<file path="src/rtl/ldm_pkg.sv">
// Shared types and constants for the LDM scan controller.
// Build option: define LDM_SCAN_BLANK_EN to compile in the per-line blanking state.
package ldm_pkg;

  localparam int LDM_LINES     = 16;
  localparam int LDM_ADDR_W    = 4;
  localparam int LDM_HOLD_W    = 8;
  localparam int LDM_BLANK_CYC = 2;

  typedef enum logic [1:0] {
    ST_IDLE  = 2'd0,
    ST_SHOW  = 2'd1,
    ST_HOLD  = 2'd2,
    ST_BLANK = 2'd3
  } ldm_state_e;

endpackage

</file>
<file path="src/rtl/ldm_line_timer.sv">
// Loadable down-counter that times the per-line hold and the blanking gap.
// Counts down to zero and then stays there until the next load.
module ldm_line_timer #(
  parameter int W = 8
) (
  input  logic         clk,
  input  logic         rstn,
  input  logic         i_load,
  input  logic [W-1:0] i_load_val,
  input  logic         i_dec,
  output logic [W-1:0] o_value,
  output logic         o_expired
);

  logic [W-1:0] r_count;

  always_ff @(posedge clk or negedge rstn) begin
    if (!rstn) begin
      r_count <= '0;
    end else if (i_load) begin
      r_count <= i_load_val;
    end else if (i_dec && (r_count != '0)) begin
      r_count <= r_count - 1'b1;
    end
  end

  assign o_value   = r_count;
  assign o_expired = (r_count == '0);

endmodule

</file>
<file path="src/rtl/ldm_scan_ctrl.sv">
// Sequencing controller for the 16x16 LDM serializer: block load, line stepping, hold/blank.
// Build option: LDM_SCAN_BLANK_EN adds a BLANK state after every line.
module ldm_scan_ctrl
  import ldm_pkg::*;
#(
  parameter int LINES  = LDM_LINES,
  parameter int ADDR_W = LDM_ADDR_W,
  parameter int HOLD_W = LDM_HOLD_W
) (
  input  logic              clk,
  input  logic              rstn,
  input  logic              blk_valid,
  output logic              blk_ready,
  input  logic [HOLD_W-1:0] hold_cycles,
  output logic              pixel_data_en,
  output logic [ADDR_W-1:0] ldm_addr,
  output logic              line_valid,
  input  logic              line_ready,
  input  logic              abort,
  output logic              blank,
  output logic              frame_done,
  output logic              busy,
  output logic [1:0]        dbg_state,
  output logic [HOLD_W-1:0] dbg_timer
);

  // Handshakes: a block transfers on a rising edge where blk_valid & blk_ready,
  // a line transfers on a rising edge where line_valid & line_ready; once raised,
  // ready/valid on our side stay up until the transfer or an abort.

`ifdef LDM_SCAN_BLANK_EN
  localparam int BLANK_CYC = LDM_BLANK_CYC;
`endif

  ldm_state_e        r_state;
  ldm_state_e        w_state_nxt;
  logic [ADDR_W-1:0] r_addr;
  logic [ADDR_W-1:0] w_addr_nxt;
  logic [HOLD_W-1:0] r_hold;
  logic [HOLD_W-1:0] w_hold_nxt;
  logic              r_frame_done;
  logic              w_done_nxt;
  logic              w_adv;
  logic              w_is_last;
  logic              w_tmr_load;
  logic [HOLD_W-1:0] w_tmr_val;
  logic              w_tmr_dec;
  logic [HOLD_W-1:0] w_tmr_value;
  logic              w_tmr_expired;
`ifdef LDM_SCAN_BLANK_EN
  logic              r_last;
  logic              w_last_nxt;
`endif

  assign w_is_last = (r_addr == ADDR_W'(LINES - 1));

  ldm_line_timer #(
    .W (HOLD_W)
  ) u_line_timer (
    .clk        (clk),
    .rstn       (rstn),
    .i_load     (w_tmr_load),
    .i_load_val (w_tmr_val),
    .i_dec      (w_tmr_dec),
    .o_value    (w_tmr_value),
    .o_expired  (w_tmr_expired)
  );

  always_comb begin
    w_state_nxt = r_state;
    w_addr_nxt  = r_addr;
    w_hold_nxt  = r_hold;
    w_done_nxt  = 1'b0;
    w_adv       = 1'b0;
    w_tmr_load  = 1'b0;
    w_tmr_val   = r_hold - 1'b1;
    w_tmr_dec   = 1'b0;
`ifdef LDM_SCAN_BLANK_EN
    w_last_nxt  = r_last;
`endif

    case (r_state)
      ST_IDLE: begin
        w_addr_nxt = '0;
        if (blk_valid) begin
          w_hold_nxt  = hold_cycles;
          w_state_nxt = ST_SHOW;
        end
      end
      ST_SHOW: begin
        if (line_ready) begin
          if (r_hold != '0) begin
            // Loaded with H-1 so HOLD lasts exactly H cycles ending on expiry.
            w_tmr_load  = 1'b1;
            w_tmr_val   = r_hold - 1'b1;
            w_state_nxt = ST_HOLD;
          end else begin
            w_adv = 1'b1;
          end
        end
      end
      ST_HOLD: begin
        if (w_tmr_expired) begin
          w_adv = 1'b1;
        end else begin
          w_tmr_dec = 1'b1;
        end
      end
`ifdef LDM_SCAN_BLANK_EN
      ST_BLANK: begin
        if (w_tmr_expired) begin
          if (r_last) begin
            w_state_nxt = ST_IDLE;
            w_addr_nxt  = '0;
            w_done_nxt  = 1'b1;
          end else begin
            w_state_nxt = ST_SHOW;
          end
        end else begin
          w_tmr_dec = 1'b1;
        end
      end
`endif
      default: begin
        w_state_nxt = ST_IDLE;
        w_addr_nxt  = '0;
      end
    endcase

    if (w_adv) begin
`ifdef LDM_SCAN_BLANK_EN
      // Address moves on entry to BLANK so it only ever changes while blanked.
      w_state_nxt = ST_BLANK;
      w_tmr_load  = 1'b1;
      w_tmr_val   = HOLD_W'(BLANK_CYC - 1);
      w_last_nxt  = w_is_last;
      if (!w_is_last) begin
        w_addr_nxt = r_addr + ADDR_W'(1);
      end
`else
      if (w_is_last) begin
        w_state_nxt = ST_IDLE;
        w_addr_nxt  = '0;
        w_done_nxt  = 1'b1;
      end else begin
        w_state_nxt = ST_SHOW;
        w_addr_nxt  = r_addr + ADDR_W'(1);
      end
`endif
    end

    // Abort beats everything, including a line handshake in the same cycle.
    if (abort && (r_state != ST_IDLE)) begin
      w_state_nxt = ST_IDLE;
      w_addr_nxt  = '0;
      w_done_nxt  = 1'b0;
      w_tmr_load  = 1'b0;
      w_tmr_dec   = 1'b0;
    end
  end

  always_ff @(posedge clk or negedge rstn) begin
    if (!rstn) begin
      r_state      <= ST_IDLE;
      r_addr       <= '0;
      r_hold       <= '0;
      r_frame_done <= 1'b0;
    end else begin
      r_state      <= w_state_nxt;
      r_addr       <= w_addr_nxt;
      r_hold       <= w_hold_nxt;
      r_frame_done <= w_done_nxt;
    end
  end

`ifdef LDM_SCAN_BLANK_EN
  always_ff @(posedge clk or negedge rstn) begin
    if (!rstn) begin
      r_last <= 1'b0;
    end else begin
      r_last <= w_last_nxt;
    end
  end

  assign blank = (r_state == ST_BLANK);
`else
  assign blank = 1'b0;
`endif

  assign blk_ready     = (r_state == ST_IDLE);
  assign pixel_data_en = blk_valid & blk_ready;
  assign line_valid    = (r_state == ST_SHOW);
  assign busy          = (r_state != ST_IDLE);
  assign ldm_addr      = r_addr;
  assign frame_done    = r_frame_done;
  assign dbg_state     = r_state;
  assign dbg_timer     = w_tmr_value;

endmodule

</file>
<file path="config.mk">
export PLATFORM = ihp-sg13g2
export DESIGN_NAME = ldm_scan_ctrl
export DESIGN_NICKNAME = d
export VERILOG_FILES = /design/src/rtl/ldm_pkg.sv /design/src/rtl/ldm_line_timer.sv /design/src/rtl/ldm_scan_ctrl.sv
export SDC_FILE = /design/constraint.sdc
export NUM_CORES = 1
export LEC_CHECK = 0
export BUFFER_PORTS_ARGS = -buffer_cell sg13g2_buf_4
export CAP_MARGIN = 15
export CORE_UTILIZATION = 55
export CTS_BUF_LIST = sg13g2_buf_8
export DETAILED_ROUTE_END_ITERATION = 6
export HOLD_SLACK_MARGIN = 0.06
export PLACE_DENSITY = 0.82
export SYNTH_ARGS = -nofsm -noshare
export SYNTH_HDL_FRONTEND = slang
export SYNTH_SLANG_ARGS = --single-unit
export TNS_END_PERCENT = 10
</file>
<file path="constraint.sdc">
create_clock -name clk -period 1.7 [get_ports clk]
set_input_delay 0.085 -clock clk [delete_from_list [all_inputs] [get_ports clk]]
set_output_delay 0.085 -clock clk [all_outputs]
set_load 0.02 [all_outputs]
</file>
==> Word-level counts from Yosys, hierarchy flattened <==
Cells that the tools add are included.
{ "classes": {"eq_ne": 8, "addsub": 3, "n_bitwise": 1, "mux": 27, "reduce_logical": 11} }
{ "op_table": {"columns": ["operator", "n"], "rows": [
  ["$mux 4", 4],
  ["$mux 8", 2],
  ["$reduce_bool 8->1", 2],
  ["$sub 8x1->8 const B", 2],
  ["$mux 1", 14],
  ["$mux 2", 5],
  ["$logic_not 8->1", 1],
  ["$ne 4x1->1 const B", 2],
  ["$pmux 2 s3", 1],
  ["$add 4x1->4 const B", 1],
  ["$eq 4x4->1 const B", 1],
  ["$ne 4x2->1 const B", 1],
  ["$reduce_and 4->1", 1],
  ["$reduce_bool 2->1", 2],
  ["$ne 3x1->1 const B", 1],
  ["$ne 3x3->1 const B", 1],
  ["$eq 2x1->1 const B", 1],
  ["$eq 2x2->1 const B", 1],
  ["$logic_and 1x1->1", 2],
  ["$logic_not 2->1", 1],
  ["$pmux 1 s2", 1],
  ["$reduce_and 2->1", 1],
  ["$reduce_or 2->1", 1],
  ["$and 1x1->1", 1]
]} }
{ "word_totals": {"out_inout_bits": 20, "wordCells": 55, "reg_bits": 23, "inputBits": 13} }

==> Longest topological paths before layout <==
Gate-level depths: netlist of run 1.
{ "logic_depth": {"depth_word": 7, "ltp_mapped": 7} }

==> Modules after synthesis <==
A second synthesis of run 1 with hierarchy kept.
{ "hier_totals": {"cells_unflattened": 136, "area_unflattened_um2": 2347.6} }
{ "by_module_without_submodules": {"columns": ["module", "seq_area_each_um2", "cells_per_inst", "n_inst", "area_each_um2"], "rows": [
  ["ldm_scan_ctrl", 734.8, 84, 1, 1502.3],
  ["ldm_line_timer", 391.9, 52, 1, 845.4]
]} }

==> Least setup slack after synthesis of run 1 <==
Ideal clock, no wire load.
{ "synth_timing": {"path_type": "reg-to-reg", "start": "register r_state[1] (netlist: dbg_state[1])", "end": "register u_line_timer.r_count[5] (netlist: u_line_timer.o_value[5])", "synth_period_minus_slack_ns": 1.201, "path_stages_with_launch": 7, "arrival_time_ns": 1.080, "n_path_buf": 0, "path_slack_ns": 0.499, "path_cell_list": "dfrbpq_1 -> nand3b_1 -> o21ai_1 -> nand3b_1 -> or4_1 -> a21o_1 -> nand4_1"} }
{ "synth_via": {"elab_chain_len": 5, "word_cells_on_any_way": 11} }
{ "synth_rtl": {"columns": ["item", "line", "source"], "rows": [
  ["start: declaration", "ldm_scan_ctrl.sv:35", "ldm_state_e r_state;"],
  ["start signal: assignment", "ldm_scan_ctrl.sv:169", "r_state <= w_state_nxt;"],
  ["$eq 2x2->1 or $reduce_bool 2->1 (tied branches)", "ldm_scan_ctrl.sv:82, ldm_scan_ctrl.sv:153", null],
  ["$mux 1 or $logic_and 1x1->1 (tied branches)", "ldm_scan_ctrl.sv:82, ldm_scan_ctrl.sv:153", null],
  ["$mux 1", "ldm_scan_ctrl.sv:153", "if (abort && (r_state != ST_IDLE)) begin"],
  ["$logic_and 1x1->1", "ldm_line_timer.sv:22", "end else if (i_dec && (r_count != '0)) begin"],
  ["$reduce_bool 2->1 (no source line)", null, null],
  ["end signal: assignment", "ldm_line_timer.sv:21", "r_count <= i_load_val;"],
  ["end signal: assignment", "ldm_line_timer.sv:23", "r_count <= r_count - 1'b1;"],
  ["end: declaration", "ldm_line_timer.sv:15", "logic [W-1:0] r_count;"]
]} }
Parallel ways exist; a longest one is shown, timed or not.
A chain may end at the register's enable or synchronous reset.

==> Worst setup path after layout of run 1 <==
{ "layout_timing": {"start": "register u_line_timer.r_count[0] (netlist: u_line_timer.o_value[0])", "end": "register u_line_timer.r_count[2] (netlist: u_line_timer.o_value[2])"} }
{ "layout_via": {"elab_chain_len": 6, "word_cells_on_any_way": 10} }
{ "layout_rtl": {"columns": ["item"], "rows": [
  ["branches (longest 6 deep; another with $sub 8x1->8)"]
]} }
Several ways; the timed one is not identified. The select of a mux whose other input is x is not followed.

==> results of run 1 <==
-- registers in the layout (all words and copies together), names as in the netlist --
register / flops
r_hold: 8
u_line_timer.o_value: 8
ldm_addr: 4
dbg_state: 2
frame_done: 1
-- through the flow --
step / instance area, um^2 / setup WS, ns
after floorplan: 2400 / 0.499
after global placement: 2860 / 0.405
after detailed placement: 2860 / 0.328
after CTS: 2980 / 0.323
after global routing: 2980 / 0.200
final: 2980 / 0.309
-- cell usage in the layout, fill, tap and decap left out, types with 3 or more instances in the layout --
master    instances
nor3_1            3
mux2_1           10
inv_1             4
buf_8             5
dfrbpq_1         23
or2_1             6
o21ai_1          14
or3_1             3
a21oi_1           7
nand3_1          10
nand2b_1          5
a22oi_1           5
or4_1             3
nor2_1            9
and2_1            5
nand2_1           8
buf_1             8
a21o_1            6
nand3b_1          4
buf_4            31
-- per-layer routing --
metal,vias up,global-route usage,routed length [um]
Metal1,618,-,-
Metal2,508,0.172,2380
Metal3,25,0.0971,1830
Metal4,0,0,156
Metal5,-,0,0
-- cell type report --
type	count	area, um^2
Clock buffer	5	118
Multi-Input combinational cell	112	1200
Timing Repair Buffer	39	508
Inverter	3	16.3
Tie cell	1	7.26
Fill cell	204	1240
Sequential cell	23	1130
Clock inverter	1	5.44
-- power groups by stage --
| stage | clock, uW | sequential, uW | combinational [uW] |
|---|---|---|---|
| floorplan | 0 | 1040 | 243 |
| global placement | 0 | 1020 | 464 |
| detailed placement | 0 | 1030 | 475 |
| CTS | 351 | 1020 | 477 |
| global route | 375 | 1040 | 514 |
| finish | 342 | 1020 | 472 |
-- critical path: stages (launching register included) --
cell and delay (ns):
dfrbpq_1 0.21, or4_1 0.29, nor4_2 0.18, or4_2 0.16
buf_1 0.17, a221oi_1 0.09, nand3b_1 0.13, nand3_1 0.05
-- how the worst min path moves through the flow --
| stage | start | to | slack (ns) | cells after the start |
|---|---|---|---|---|
| 2_1_floorplan | rstn | dbg_state[0] | 0.18 | 0 |
| 3_3_place_gp | rstn | u_line_timer.o_value[7] | 0.26 | 1 |
| 3_5_place_dp | rstn | u_line_timer.o_value[7] | 0.26 | 1 |
| 4_1_cts | rstn | u_line_timer.o_value[7] | 0.11 | 1 |
| 5_1_grt | rstn | u_line_timer.o_value[7] | 0.11 | 1 |
| 6_report | rstn | u_line_timer.o_value[7] | 0.12 | 1 |
-- logic make-up (layout without fill, tap and decap cells) --
logic type      count (synthesis)  count (layout)  share of synthesized area
flops                          23              23                      0.469
other cells                     1               1                    0.00302
buf+inv                         8              48                     0.0294
simple gates                   67              67                      0.272
mux                            10              10                     0.0755
compound gates                 33              33                      0.140
xor+xnor                        2               2                     0.0121
==> flow_metrics.tcl, run 1 <==
set metrics [dict create \
    outcome "completed" \
    taps 0 \
    pin_count 33 \
    hold_slack_ns 0.120 \
    powerDensity_nw_per_um2 616 \
    dpl.cell_count 178 \
    synth_area_leaders "dfrbpq_1 (47%), mux2_1 (7.5%), o21ai_1 (5.3%)" \
    syn-mean-instance-area_um2 16.7 \
    die_w_um 101 \
    syn_area_um2 2400 \
    hold_class "in2async" \
    total_power_uw 1840 \
    synth_seq_cells 23 \
    maxCapViolCount 0 \
    cts.htree.levels 2 \
    gp_congestion 0.476 \
    min_period_ns 1.39 \
    hpwl_um 3530 \
    swShare 0.249 \
    fin_tns_setup_ns 0 \
    fin_util 0.705 \
    root_buffer "buf_8" \
    fin_crit_sh 0.818 \
    worstPathRequired_ns 1.72 \
    worst_r2r_endpoint "u_line_timer.o_value[2]" \
    timing.rr.start "u_line_timer.o_value[0]" \
    cts-buffers-inserted 5 \
    wl_um 4360 \
    grt_max_degree 9 \
    fin_skew_ns 0.00164 \
    avgViaCountPerCell 6.26 \
    reg2regPathDepth 7 \
    netlist_instances 144 \
    drcViolationCount 0 \
    r2r_setup_slack_ns 0.31 \
    post-cts-setup-buffers 0 \
    crit_end "u_line_timer.o_value[2]" \
    cts_hold_buf 0 \
    first_pass_iters 4 \
    cts_resized 0 \
    vias 1151 \
    ys_warn_count 1 \
    postRouteAntennaNets 0 \
    fanout_violations 0 \
    internal_power_uw 1380 \
    post_drt_wl_per_cell_um 23.7 \
    path_clk_slew_ns 0.03 \
    numPortBuffers 31 \
    final_cells 184 \
    finalHoldViolations 0 \
    slew_headroom 0.895 \
    die_area_um2 10200 \
    grtUsageTotal 0.0646 \
    synth_flop_cell "dfrbpq_1" \
    gr-total-overflow 0 \
    start_kind "flop" \
    finalMaxSlewViolations 0 \
    end_kind "flop" \
    cp.arrival_ns 1.41 \
    drt_iter0_markers 93 \
    startpoint "u_line_timer.o_value[0]" \
    clk_latency_ns 0.14 \
    combPwrFrac 0.257 \
    area_growth_pct 24.0 \
    synth.distinct_cells 31 \
    rsz0062_at_grt "false" \
    sequentialPowerShare 0.556 \
    synth_most_common_cell "dfrbpq_1" \
    antenna_cells 0 \
    tightestPinTransition_ns 0.263 \
    die_h_um 101 \
    synth_area_leader_cell "dfrbpq_1" \
    clock_sinks 23 \
    fmaxAchievable_mhz 719 \
    start_util 0.569 \
    p_sw_uw 457 \
    grt_pass1_vias 1137 \
    p_leak_uw 0.0983 \
    grt_pass1_wl_um 7330 \
    clock_power_share 0.186 \
    design.core.area_um2 4230 \
    synth.top_cell.area_share 0.469 \
    final-setup-viol-count 0 \
    row_count 17 \
    cp_max_fo 8 \
    ir_worst_vdd_uv 4160 \
    synthTopCellsByCount "dfrbpq_1 (23), o21ai_1 (14), mux2_1 (10), nand3_1 (10), nor2_1 (9)" \
    cts_max_path_buffers 2 \
    cts_tree "built" \
    antenna_found_initial 0 \
    syn_nets 157 \
    drive_gt1_frac 0.223 \
    yosysSeqAreaShare 0.469 \
    nNetsFinal 198 \
    worstSetupPathType "reg2reg" \
]
No activity file was read; power rests on OpenSTA's default activity.
==> run 2, diff against run 1 <==
Clock period 1.7 ns to 1.35 ns, I/O delays scaled along.
==> run 2 against run 1 <==
Compared with the run above: die area unchanged; setup slack lost 0.23 ns; via count grew 6.3%; clock power up 27%; fmax up 9.3%; total power grew 30%; highest routed layer unchanged; combinational power increased by 40%; worst hold slack worse by 0.0011 ns.
==> flow_metrics.tcl, run 2 (synthesis results as in run 1) <==
set metrics [dict create \
    antenna_cells 0 \
    taps 0 \
    hold_class "in2reg" \
    fmaxAchievable_mhz 786 \
    grt_max_degree 9 \
    fanout_violations 0 \
    ir_worst_vdd_uv 6810 \
    finalHoldViolations 0 \
    gr-total-overflow 0 \
    wl_um 4750 \
    worst_path_largest_cell_delay_ns 0.29 \
    hpwl_um 3760 \
    metal4_usage 0 \
    first_pass_iters 4 \
    cts.htree.levels 2 \
    postRouteAntennaNets 0 \
    cp.arrival_ns 1.29 \
    grtUsageTotal 0.0657 \
    start_util 0.569 \
    wl_metal3_um 1920 \
    cts_max_path_buffers 2 \
    root_buffer "buf_8" \
    final_cell_mix "buf_4 (31), dfrbpq_1 (21), buf_1 (19), o21ai_1 (14)" \
    wl_metal4_um 161 \
    nNetsFinal 211 \
    cp_max_fo 8 \
    post_drt_wl_per_cell_um 24.1 \
    avgViaCountPerCell 6.21 \
    path_clk_slew_ns 0.03 \
    slew_headroom 0.903 \
    die_w_um 101 \
    maxCapViolCount 0 \
    area_growth_pct 28.5 \
    design.core.area_um2 4230 \
    final-setup-viol-count 0 \
    end_kind "flop" \
    cts-buffers-inserted 5 \
    dpl_cell_area_um2 2920 \
    wl_metal2_um 2680 \
    pin_count 33 \
    start_kind "flop" \
    grtUsagemetal2 0.177 \
    vias 1223 \
    row_count 17 \
    crit_path_top_delay_cell "or4_2" \
    grt_pass1_wl_um 7540 \
    drive_gt1_frac 0.234 \
    tightestPinTransition_ns 0.243 \
    drt_iter0_markers 46 \
    busiest_layer "Metal2" \
    fin_crit_sh 0.942 \
    use_metal3 0.0968 \
    numPortBuffers 31 \
    clk_latency_ns 0.14 \
    die_h_um 101 \
    p_leak_uw 0.0914 \
    finalMaxSlewViolations 0 \
    worstPathRequired_ns 1.37 \
    outcome "completed" \
    die_area_um2 10200 \
    antenna_found_initial 0 \
    fin_area_um2 3090 \
    gp_congestion 0.489 \
    powerDensity_nw_per_um2 771 \
    worstSetupPathType "reg2reg" \
    fin_skew_ns 0.00264 \
    drcViolationCount 0 \
    cts_tree "built" \
    layout_commonest_cell "buf_4" \
    clock_sinks 23 \
    grt_pass1_vias 1177 \
    min_period_ns 1.27 \
    fin_tns_setup_ns 0 \
    path_cells "or4_1 > nor4_2 > or4_2 > buf_1 > a221oi_1 > nand3b_1 > nand3_1" \
    total_power_uw 2380 \
    cts_hold_buf 0 \
]
-- run 2: report_power, final --
group          switching [uW]  internal, uW  total (uW)
sequential                125          1160        1280
combinational             326           335         662
clock                     161           275         436
total                     612          1770        2380
-- run 2: area by class of cell --
cell class	count	area (um^2)
multi-input cells	112	1210
fillers	199	1140
flip-flops and latches	23	1130
repair buffers	52	606
clock buffers	5	118
inverters	3	16.3
tie cells	1	7.26
clock inverters	1	5.44
-- run 2: routing by layer --
layer,part of all wire,vias to the layer above
Metal5,0,-
Metal4,0.034,0
Metal3,0.40,38
Metal2,0.56,540
Metal1,-,645
-- run 2: critical path, delay by kind of cell, from the launching register on --
family	cells	cell delay, ns
simple gates	5	0.71
flops	1	0.21
compound gates	1	0.13
buf+inv	1	0.10
-- run 2: timing repair --
action | 4_1_cts | 5_1_grt
endpoints found under the hold margin | 0 | 0
resized for setup | 0 | 5
setup buffers | 0 | 5
setup endpoints to repair | 0 | 6
-- run 2: final timing paths --
path	startpoint	end	slack (ns)	cells past startpoint
hold reg to reg	r_hold[7]	u_line_timer.o_value[7]	0.34	2
setup / recovery	u_line_timer.o_value[1]	u_line_timer.o_value[2]	0.08	7
hold / removal	hold_cycles[5]	r_hold[5]	0.12	2
setup reg to reg	u_line_timer.o_value[1]	u_line_timer.o_value[2]	0.08	7
min in group asynchronous	rstn	ldm_addr[0]	0.13	1
max in group asynchronous	rstn	u_line_timer.o_value[6]	0.92	2
-- run 2: stage by stage --
stage                     cells  hold WS, ns  worst slack (ns)   util
final                       197        0.119            0.0777  0.731
after floorplan             144        0.165             0.149      -
after global routing        197        0.109          -0.00656  0.731
after CTS                   192        0.114            0.0243  0.719
after global placement      186        0.261             0.134  0.690
after detailed placement    186        0.265            0.0306  0.690
==> run 3, diff against run 2 <==
Settings changed: CORE_MARGIN set to 20.
==> run 3 against run 2 <==
Compared with the run above: fmax shrank 1.4%; worst hold slack lost 0.0010 ns; count of clock-buffer cells in the layout is the same; utilization grew 4.1 points.
==> flow_metrics.tcl, run 3 (synthesis results as in run 1) <==
set metrics [dict create \
    outcome "completed" \
    powerDensity_nw_per_um2 770 \
    finalHoldViolations 0 \
    fmaxAchievable_mhz 775 \
    worstPathRequired_ns 1.35 \
    tightestPinTransition_ns 0.255 \
    ir_worst_vdd_uv 10700 \
    cts.htree.levels 2 \
    vias 1209 \
    taps 0 \
    numPortBuffers 31 \
    clk_latency_ns 0.14 \
    clock_sinks 23 \
    fin_skew_ns 0.00238 \
    drive_gt1_frac 0.227 \
    fanout_violations 0 \
    cts_max_path_buffers 2 \
    final-setup-viol-count 0 \
    drcViolationCount 0 \
    avgViaCountPerCell 6.23 \
    rsz0062_at_grt "true" \
    first_pass_iters 4 \
    fin_crit_sh 0.956 \
    path_clk_slew_ns 0.03 \
    maxCapViolCount 0 \
    grt_pass1_vias 1200 \
    hpwl_um 3820 \
    gr-total-overflow 0 \
    design.core.area_um2 3980 \
    total_power_uw 2360 \
    finalMaxSlewViolations 0 \
    root_buffer "buf_8" \
    wl_um 4800 \
    n_fill_cell 166 \
    pin_count 33 \
    p_leak_uw 0.0800 \
    gp_congestion 0.508 \
    grt_max_degree 9 \
    layout_commonest_cell "buf_4" \
    cts_tree "built" \
    final_cells 194 \
    hold_slack_ns 0.118 \
    post_drt_wl_per_cell_um 24.8 \
    grt_pass1_wl_um 7750 \
    postRouteAntennaNets 0 \
    worstSetupPathType "reg2reg" \
    die_h_um 106 \
    hold_class "in2reg" \
    nNetsFinal 208 \
    area_growth_pct 27.7 \
    die_area_um2 11300 \
    antenna_found_initial 0 \
    die_w_um 106 \
    start_util 0.604 \
    end_kind "flop" \
    cp_max_fo 8 \
    min_period_ns 1.29 \
    final_cell_mix "buf_4 (32), dfrbpq_1 (23), buf_1 (16), o21ai_1 (14)" \
    row_count 16 \
    cp.arrival_ns 1.29 \
    start_kind "flop" \
    grtUsageTotal 0.0646 \
    antenna_cells 0 \
    slew_headroom 0.898 \
    cts-buffers-inserted 5 \
    dpl.cell_count 186 \
    drt_iter0_markers 40 \
]
[run 3: worst paths after layout]
kind	startpoint	endpoint	slack, ns	depth (start not counted)
max in group asynchronous	rstn	r_hold[4]	0.91	2
max reg2reg	dbg_state[0]	u_line_timer.o_value[1]	0.06	8
min in group asynchronous	rstn	frame_done	0.14	1
min	hold_cycles[5]	r_hold[5]	0.12	2
min reg2reg	r_hold[7]	u_line_timer.o_value[7]	0.33	2
max	dbg_state[0]	u_line_timer.o_value[1]	0.06	8
[run 3: routing by layer]
layer	wire length, um	global-route usage	vias to the layer above
Metal5	2	0	-
Metal4	124	0	2
Metal3	2180	0.105	18
Metal2	2500	0.160	552
Metal1	-	-	637
[run 3: power by group]
| part | switching (uW) | total (uW) | internal, uW |
|---|---|---|---|
| Clock | 162 | 437 | 275 |
| Sequential | 110 | 1260 | 1150 |
| Combinational | 333 | 666 | 333 |
| Total | 604 | 2360 | 1760 |
[run 3: metrics by stage]
| stage | area (um^2) | setup slack, ns | TNS, ns | util |
|---|---|---|---|---|
| 2_1_floorplan | 2400 | 0.149 | 0 | - |
| 3_3_place_gp | 2920 | 0.0589 | 0 | 0.734 |
| 3_5_place_dp | 2920 | 0.0569 | 0 | 0.734 |
| 4_1_cts | 3040 | 0.0502 | 0 | 0.765 |
| 5_1_grt | 3070 | -0.0453 | -0.0531 | 0.772 |
| 6_report | 3070 | 0.0595 | 0 | 0.772 |
[run 3: final cells by class]
class	count	area (um^2)	area share
clock buffer	5	118	0.0384
clock inverter	1	5.44	0.00177
inverter	3	16.3	0.00532
multi-input combinational	112	1210	0.393
sequential	23	1130	0.367
tie	1	7.26	0.00236
timing repair buffer	49	590	0.192
[run 3: worst max-delay path, stage by stage (launching register included)]
cell	delay [ns]
dfrbpq_1	0.22
buf_1	0.11
nand2b_1	0.10
nor4_2	0.05
or4_2	0.23
buf_2	0.13
a221oi_1	0.14
nor2_1	0.07
a22oi_1	0.10
[run 3: repair_timing]
item / 4_1_cts / 5_1_grt
endpoints found under the setup margin: 0 / 9
resized for setup: 0 / 1
hold buffers: 0 / 0
setup buffers: 0 / 2
